### src/rtl/serial_result_capture_pkg.sv
// Shared state encoding and counter sizing for the serial result capture block.
package serial_result_capture_pkg;

  typedef enum logic [1:0] {
    IDLE    = 2'b00,
    CAPTURE = 2'b01,
    DONE    = 2'b10
  } state_e;

  function automatic int cntWidth(input int width);
    return $clog2(width + 1);
  endfunction

endpackage

### src/rtl/serial_result_capture_shift_in_reg.sv
// Serial-in shift register; the first bit received ends up at data[0] when LSB_FIRST=1.
module shift_in_reg
  import serial_result_capture_pkg::*;
#(
  parameter int WIDTH     = 8,
  parameter int LSB_FIRST = 1
) (
  input  logic             clk,
  input  logic             reset,
  input  logic             en,
  input  logic             din,
  output logic [WIDTH-1:0] q
);

  logic [WIDTH-1:0] shift_q;

  always_ff @(posedge clk) begin
    if (reset) begin
      shift_q <= '0;
    end else if (en) begin
      if (LSB_FIRST != 0) begin
        shift_q <= {din, shift_q[WIDTH-1:1]};
      end else begin
        shift_q <= {shift_q[WIDTH-2:0], din};
      end
    end
  end

  assign q = shift_q;

endmodule

### src/rtl/serial_result_capture.sv
// Collects WIDTH serial bits after a start pulse and presents them as a held parallel
// word with even parity and a one-cycle valid strobe.
module serial_result_capture
  import serial_result_capture_pkg::*;
#(
  parameter int WIDTH     = 8,
  parameter int LSB_FIRST = 1
) (
  input  logic                       clk,
  input  logic                       reset,
  input  logic                       start,
  input  logic                       din,
  output logic [WIDTH-1:0]           data,
  output logic                       parity,
  output logic                       valid,
  output logic                       busy,
  output logic [cntWidth(WIDTH)-1:0] bit_cnt
);

  localparam int CW = cntWidth(WIDTH);
  localparam logic [CW-1:0] LAST_IDX = CW'(WIDTH - 1);

  state_e           state_q;
  logic [CW-1:0]    bitCnt_q;
  logic [WIDTH-1:0] data_q;
  logic             parity_q;
  logic             valid_q;
  logic             busy_q;
  logic [WIDTH-1:0] shiftWord;
  logic [WIDTH-1:0] word_d;
  logic             shiftEn;

  assign shiftEn = (state_q == CAPTURE);

  shift_in_reg #(
    .WIDTH    (WIDTH),
    .LSB_FIRST(LSB_FIRST)
  ) u_shift (
    .clk  (clk),
    .reset(reset),
    .en   (shiftEn),
    .din  (din),
    .q    (shiftWord)
  );

  // The result is latched on the same edge as the last shift, so it needs the post-shift word.
  always_comb begin
    word_d = shiftWord;
    if (LSB_FIRST != 0) begin
      word_d = {din, shiftWord[WIDTH-1:1]};
    end else begin
      word_d = {shiftWord[WIDTH-2:0], din};
    end
  end

  always_ff @(posedge clk) begin
    if (reset) begin
      state_q  <= IDLE;
      bitCnt_q <= '0;
      data_q   <= '0;
      parity_q <= 1'b0;
      valid_q  <= 1'b0;
      busy_q   <= 1'b0;
    end else begin
      valid_q <= 1'b0;
      unique case (state_q)
        IDLE, DONE: begin
          if (start) begin
            state_q  <= CAPTURE;
            bitCnt_q <= '0;
            busy_q   <= 1'b1;
          end else begin
            state_q <= IDLE;
          end
        end
        CAPTURE: begin
          bitCnt_q <= bitCnt_q + CW'(1);
          if (bitCnt_q == LAST_IDX) begin
            state_q  <= DONE;
            data_q   <= word_d;
            parity_q <= ^word_d;
            valid_q  <= 1'b1;
            busy_q   <= 1'b0;
          end
        end
        default: begin
          state_q <= IDLE;
          busy_q  <= 1'b0;
        end
      endcase
    end
  end

  assign data    = data_q;
  assign parity  = parity_q;
  assign valid   = valid_q;
  assign busy    = busy_q;
  assign bit_cnt = bitCnt_q;

endmodule

### config.mk
export PLATFORM = asap7
export DESIGN_NAME = serial_result_capture
export DESIGN_NICKNAME = d
export VERILOG_FILES = /design/src/rtl/serial_result_capture_pkg.sv /design/src/rtl/serial_result_capture_shift_in_reg.sv /design/src/rtl/serial_result_capture.sv
export SDC_FILE = /design/constraint.sdc
export NUM_CORES = 1
export LEC_CHECK = 0
export ABC_AREA = 1
export BUFFER_PORTS_ARGS = -buffer_cell BUFx2_ASAP7_75t_R
export CORE_ASPECT_RATIO = 0.75
export CORE_MARGIN = 1
export CORE_UTILIZATION = 62
export CORNER = WC
export CTS_BUF_LIST = BUFx8_ASAP7_75t_R
export CTS_CLUSTER_SIZE = 24
export DETAILED_ROUTE_END_ITERATION = 7
export PLACE_DENSITY = 0.85
export SETUP_SLACK_MARGIN = 40.0
export SLEW_MARGIN = 20
export SYNTH_ARGS = -nofsm -noshare
export SYNTH_HDL_FRONTEND = slang
export SYNTH_SLANG_ARGS = --single-unit
export TNS_END_PERCENT = 1
### constraint.sdc
# times in ps, capacitances in fF
create_clock -name clk -period 801 [get_ports clk]
set_input_delay 0 -clock clk [delete_from_list [all_inputs] [get_ports clk]]
set_output_delay 0 -clock clk [all_outputs]
set_load 5 [all_outputs]
==> results of run 1 <==
-- cell type report --
type                            instances  share of cell area, %
Tap cell                               30                   4.67
Timing Repair Buffer                   22                   8.55
Sequential cell                        24                   37.3
Inverter                               31                   7.78
Clock buffer                            4                   3.73
Multi-Input combinational cell         62                   37.9
-- through the flow --
stage | cell area (sq um) | power (mW)
after floorplan | 15.9 | 0.0398
after global placement | 17.8 | 0.0408
after detailed placement | 17.8 | 0.0410
after CTS | 18.7 | 0.0620
after global routing | 18.7 | 0.0633
final | 18.7 | 0.0620
-- per-layer routing --
metal | vias to the layer above | part of all wire [%] | global-route usage [%]
M1 | 416 | - | -
M2 | 559 | 42 | 14.2
M3 | 41 | 46 | 12.1
M4 | 12 | 7.4 | 3.42
M5 | 0 | 4.5 | 1.97
M6 | 0 | 0 | 0
M7 | - | 0 | 0
-- where the power goes --
group / switching [mW] / leakage, nW / internal [mW]
Sequential: 0.00135 / 62.7 / 0.0294
Clock: 0.00834 / 13.2 / 0.0133
Combinational: 0.00463 / 167 / 0.00475
Total: 0.0143 / 243 / 0.0474
-- cell usage after synthesis, drive strengths merged --
cell | n | area [sq um]
AND2 | 1 | 0.0875
XOR2 | 6 | 0.962
NAND3 | 1 | 0.292
OAI21 | 2 | 0.233
BUF | 3 | 0.292
AND4 | 1 | 0.102
NOR2 | 3 | 0.437
AO21 | 7 | 0.612
DFFHQN | 24 | 7.00
AND3 | 1 | 0.0875
NAND2 | 12 | 1.11
OAI22 | 5 | 0.729
AOI21 | 8 | 0.933
INV | 31 | 1.46
OA21 | 15 | 1.53
-- logic make-up (layout without fill, tap and decap cells) --
kind of cell    count (synthesis)  in the layout  synth area share, %
simple gates                   19             19                 13.3
compound gates                 37             37                 25.5
buf+inv                        34             57                 11.0
xor+xnor                        6              6                 6.07
flops                          24             24                 44.1
-- worst max-delay path, cell delays in order, from the launching register on --
cell      delay (ps)
DFFHQNx1         105
NOR2x2            58
NAND3x2           67
INVx3             36
NAND2x2           51
OAI22x1           31
BUFx2             36
-- how the worst max path moves through the flow --
stage | to | slack, ps | from | depth (start not counted)
floorplan | parity | 507 | state_q[0] | 5
global placement | data[6] | 458 | state_q[0] | 5
detailed placement | data[4] | 450 | state_q[0] | 5
CTS | data[7] | 418 | state_q[0] | 6
global route | data[7] | 398 | state_q[0] | 6
finish | data[7] | 411 | state_q[0] | 6
-- state kept, by name, indices dropped and copies added (netlist names) --
| signal | cells |
|---|---|
| parity | 1 |
| valid | 1 |
| state_q | 2 |
| data | 8 |
| u_shift.q | 7 |
| bit_cnt | 4 |
| busy | 1 |
-- cells in the final DEF, fill, tap and decap left out, drive strengths merged, types with 2 or more instances in the layout --
master | netlist | routed
AO21 | 7 | 7
BUF | 3 | 26
OA21 | 15 | 15
DFFHQN | 24 | 24
NOR2 | 3 | 3
INV | 31 | 31
OAI22 | 5 | 5
NAND2 | 12 | 12
XOR2 | 6 | 6
AOI21 | 8 | 8
OAI21 | 2 | 2
==> flow_metrics.env, run 1 <==
export IMPL_outcome="completed"
export IMPL_cts_buffers=3
export IMPL_dp_cells=165
export IMPL_setup_viol=0
export IMPL_ys_seq_elements=24
export IMPL_fp_coreArea_sq_um=23.4
export IMPL_arrival_ps=452
export IMPL_synth_nets=124
export IMPL_nets=148
export IMPL_seq_area_sq_um=7.00
export IMPL_cts_root_buf="BUFx8"
export IMPL_required_ps=863
export IMPL_grtUsageTotal_pct=6.42
export IMPL_drc=0
export IMPL_finalHoldViolCount=0
export IMPL_p_leak_nw=243
export IMPL_cts_htree_levels=1
export IMPL_antenna_cells=0
export IMPL_path_class="reg -> reg"
export IMPL_worstSkewPairLatency_ps=64
export IMPL_io_pins=19
export IMPL_holdPathEnd="data[5]"
export IMPL_wl_per_cell_um=1.40
export IMPL_via_per_inst=5.94
export IMPL_die_area_sq_um=50.0
export IMPL_clockBufferDepth=2
export IMPL_reg2reg_depth=6
export IMPL_maxCapViolCount=0
export IMPL_synth_warnings=1
export IMPL_cts_tree="done"
export IMPL_drive_gt1_share_pct=40.6
export IMPL_clkSlewWorstSetupHoldPaths_ps=25
export IMPL_r2r_slack_ps=411
export IMPL_num_vias=1028
export IMPL_min_period_over_period_pct=48.7
export IMPL_post_cts_setup_buffers=0
export IMPL_min_path_cells=3
export IMPL_grt_max_degree=14
export IMPL_grt_pass1_vias=957
export IMPL_die_h_um=6.38
export IMPL_ys_seq_area_share_pct=44.1
export IMPL_grt_pass1_wl_um=402
export IMPL_fp_row_count=15
export IMPL_fin_ws_ps=411
export IMPL_cts_hold_buffers=4
export IMPL_nFillCells=108
export IMPL_syn_area_per_cell_sq_um=0.132
export IMPL_slew_violations=0
export IMPL_wl_m2_um=101
export IMPL_power_density_nw_per_um2=3310
export IMPL_rr_startpoint="state_q[0]"
export IMPL_synth_cell_types=19
export IMPL_min_from="reset"
export IMPL_areaGrowthSynthToFinish_pct=18.2
export IMPL_die_w_um=7.84
export IMPL_netlist_area_sq_um=15.9
export IMPL_slew_headroom_pct=53.2
export IMPL_cts_repair_resized=0
export IMPL_firstDrtPassIters=1
export IMPL_m3_length_um=112
export IMPL_layoutNonFillerInstCount=173
export IMPL_crit_path_start_kind="register"
export IMPL_rsz0062_at_grt="false"
export IMPL_clock_sinks=24
export IMPL_io_buffer_count=18
export IMPL_multi_input_area_sq_um=7.12
export IMPL_wl_m4_um=18
export IMPL_drtIter0Drc=0
export IMPL_whs_ps=3.60
export IMPL_gp_congestion=0.495
export IMPL_fin_crit_ps=390
export IMPL_ir_worst_vdd_v=0.00287
export IMPL_routed_wl_um=242
export IMPL_fmax_mhz=2560
export IMPL_end_kind="register"
export IMPL_setup_tns_ps=0
export IMPL_postLayoutCoreUtil_pct=80.1
export IMPL_start_util_pct=67.8
export IMPL_drtAntennaViolNets=0
export IMPL_dp_slack_ps=450
export IMPL_worst_pin_slew_ps=150
export IMPL_synthCells=120
export IMPL_r2r_end="data[7]"
export IMPL_hold_path_class="in -> reg"
export IMPL_fin_skew_ps=2.87
export IMPL_cp_max_fo=11
export IMPL_overflow=0
export IMPL_dp_hpwl_um=187
Note: power is estimated with default switching activity, not from simulation.
==> run 2: changes to the inputs <==
--- a/config.mk
+++ b/config.mk
@@ -5,16 +5,16 @@
 export SDC_FILE = /design/constraint.sdc
 export NUM_CORES = 1
 export LEC_CHECK = 0
-export ABC_AREA = 1
+export ABC_AREA = 0
 export BUFFER_PORTS_ARGS = -buffer_cell BUFx2_ASAP7_75t_R
 export CORE_ASPECT_RATIO = 0.75
 export CORE_MARGIN = 1
-export CORE_UTILIZATION = 62
+export CORE_UTILIZATION = 53
 export CORNER = WC
 export CTS_BUF_LIST = BUFx8_ASAP7_75t_R
 export CTS_CLUSTER_SIZE = 24
 export DETAILED_ROUTE_END_ITERATION = 7
-export PLACE_DENSITY = 0.85
+export PLACE_DENSITY = 0.77
 export SETUP_SLACK_MARGIN = 40.0
 export SLEW_MARGIN = 20
 export SYNTH_ARGS = -nofsm -noshare
==> constraint.sdc (replaced) <==
# times in ps, capacitances in fF
create_clock -name clk -period 320 [get_ports clk]
set_input_delay 0 -clock clk [delete_from_list [all_inputs] [get_ports clk]]
set_output_delay 0 -clock clk [all_outputs]
set_load 5 [all_outputs]
==> run 2 against run 1 <==
Effect of this change: die area up 20%; the flow now finishes with violations (setup timing); clock power rose to 2.5 times the previous value; synthesized area grew 9.8%; critical endpoint is now data[5]; highest routed layer unchanged; final area is 5.1% higher; largest power group unchanged.
==> flow_metrics.env, run 2 <==
export IMPL_outcome="complete, but fails checks"
export IMPL_violations="setup timing"
export IMPL_async_flop_share_pct=0
export IMPL_dp_slack_ps=-4.53
export IMPL_cts_htree_levels=1
export IMPL_slew_headroom_pct=55.4
export IMPL_drtIter0Drc=16
export IMPL_crit_path_start_kind="register"
export IMPL_yosysMostFrequentCell="INVx1"
export IMPL_wl_per_cell_um=1.46
export IMPL_synth_top_area_share_pct=40.2
export IMPL_fin_skew_ps=2.60
export IMPL_largest_register_ffs=8
export IMPL_io_pins=19
export IMPL_synth_warnings=1
export IMPL_synth_nets=140
export IMPL_maxCapViolCount=0
export IMPL_finalHoldViolCount=0
export IMPL_cts_root_buf="BUFx8"
export IMPL_r2r_slack_ps=-0.8
export IMPL_io_buffer_count=18
export IMPL_firstDrtPassIters=2
export IMPL_routed_wl_um=275
export IMPL_hold_path_class="in -> reg"
export IMPL_fp_coreArea_sq_um=32.0
export IMPL_cts_tree="done"
export IMPL_path_class="reg -> reg"
export IMPL_grtUsageTotal_pct=5.97
export IMPL_power_density_nw_per_um2=7920
export IMPL_dp_hpwl_um=198
export IMPL_slew_violations=0
export IMPL_start_util_pct=54.4
export IMPL_die_h_um=6.97
export IMPL_netlist_area_sq_um=17.4
export IMPL_postLayoutCoreUtil_pct=61.5
export IMPL_num_vias=1103
export IMPL_cts_buffers=3
export IMPL_p_leak_nw=267
export IMPL_synthTopCellsByCount="25 x INVx1, 24 x DFFHQNx1, 15 x OA211x2"
export IMPL_grt_max_degree=20
export IMPL_die_w_um=8.62
export IMPL_ys_seq_elements=24
export IMPL_required_ps=367
export IMPL_end_kind="register"
export IMPL_drc=0
export IMPL_clock_sinks=24
export IMPL_final_common_cell="BUFx2"
export IMPL_rsz0062_at_grt="true"
export IMPL_cp_max_fo=19
export IMPL_areaGrowthSynthToFinish_pct=13.1
export IMPL_ys_seq_area_share_pct=40.2
export IMPL_drive_gt1_share_pct=46.7
export IMPL_synthCells=136
export IMPL_gp_congestion=0.458
export IMPL_arrival_ps=367
export IMPL_yosys_area_top_type="DFFHQNx1"
export IMPL_clkSlewWorstSetupHoldPaths_ps=24
export IMPL_synth_ff_type="DFFHQNx1"
export IMPL_ir_worst_vdd_v=0.00242
export IMPL_min_period_over_period_pct=100
export IMPL_fmax_mhz=3120
export IMPL_fin_crit_ps=321
export IMPL_grt_pass1_vias=1065
export IMPL_drtAntennaViolNets=0
export IMPL_overflow=0
export IMPL_setup_tns_ps=-0.829
export IMPL_synthTopCellsByArea="DFFHQNx1 40%, OA211x2 10%, XNOR2x2 7.4%"
export IMPL_clockBufferDepth=2
export IMPL_worstSkewPairLatency_ps=64
export IMPL_layout_common_cells="30 x BUFx2, 25 x INVx1, 24 x DFFHQNx1"
export IMPL_fp_row_count=18
export IMPL_die_area_sq_um=60.0
export IMPL_worst_pin_slew_ps=143
export IMPL_setup_viol=1
export IMPL_fin_ws_ps=-0.829
export IMPL_total_power_uw=156
export IMPL_grt_pass1_wl_um=461
export IMPL_via_per_inst=5.87
export IMPL_whs_ps=4.24
export IMPL_synth_cell_types=22
export IMPL_nets=157
export IMPL_antenna_cells=0
export IMPL_syn_area_per_cell_sq_um=0.128
[run 2: per-layer routing]
layer	part of all wire, %	track usage (%)	vias to the layer above	routed length (um)
M1	-	-	453	-
M3	46	11.4	61	127
M7	0	0	-	0
M4	10	2.83	14	28
M5	2.9	1.52	0	8
M2	40	13.4	575	110
M6	0	0	0	0
[run 2: layout make-up]
class	count	area, sq um
tap	36	1.05
inverter	26	1.15
multi-input combinational	65	7.23
timing repair buffer	33	2.57
sequential	24	7.00
fill	186	12.3
clock buffer	4	0.700
[run 2: kinds of logic (layout without fill, tap and decap cells)]
logic type | after synthesis | after routing | share of synthesized area (%)
DFF | 24 | 24 | 40.2
buffers and inverters | 47 | 63 | 19.0
AOI/OAI and AO/OA | 29 | 29 | 18.5
xor gates and xnor gates | 8 | 8 | 7.36
and+or+nand+nor | 28 | 28 | 15.0
[run 2: what timing repair did]
action,in CTS,in global routing
resized for setup,2,3
endpoints found under the setup margin,19,20
hold buffers,4,0
setup buffers,0,0
pin swaps,1,1
endpoints found under the hold margin,7,0
[run 2: per-stage QoR]
stage          area, sq um  instances
3_5_place_dp          18.5        180
5_1_grt               19.7        188
3_3_place_gp          18.5        180
2_1_floorplan         17.4        136
6_report              19.7        188
4_1_cts               19.6        188
[run 2: report_power, final]
part	internal [mW]	switching [mW]
registers	0.0735	0.00175
clock network	0.0332	0.0214
logic	0.0148	0.0111
[run 2: worst paths after layout]
path	startpoint	endpoint	cells after the start
worst max-delay path	bit_cnt[0]	data[5]	5
worst min-delay path	start	bit_cnt[1]	4
worst max register to register	bit_cnt[0]	data[5]	5
worst min register to register	bit_cnt[3]	bit_cnt[3]	2
[run 2: worst max-delay path, cell delays in order, from the launching register on]
cell,delay (ps)
DFFHQNx1,82
OR3x1,51
OR4x1,63
BUFx6f,43
NAND2x1,21
OA211x2,41
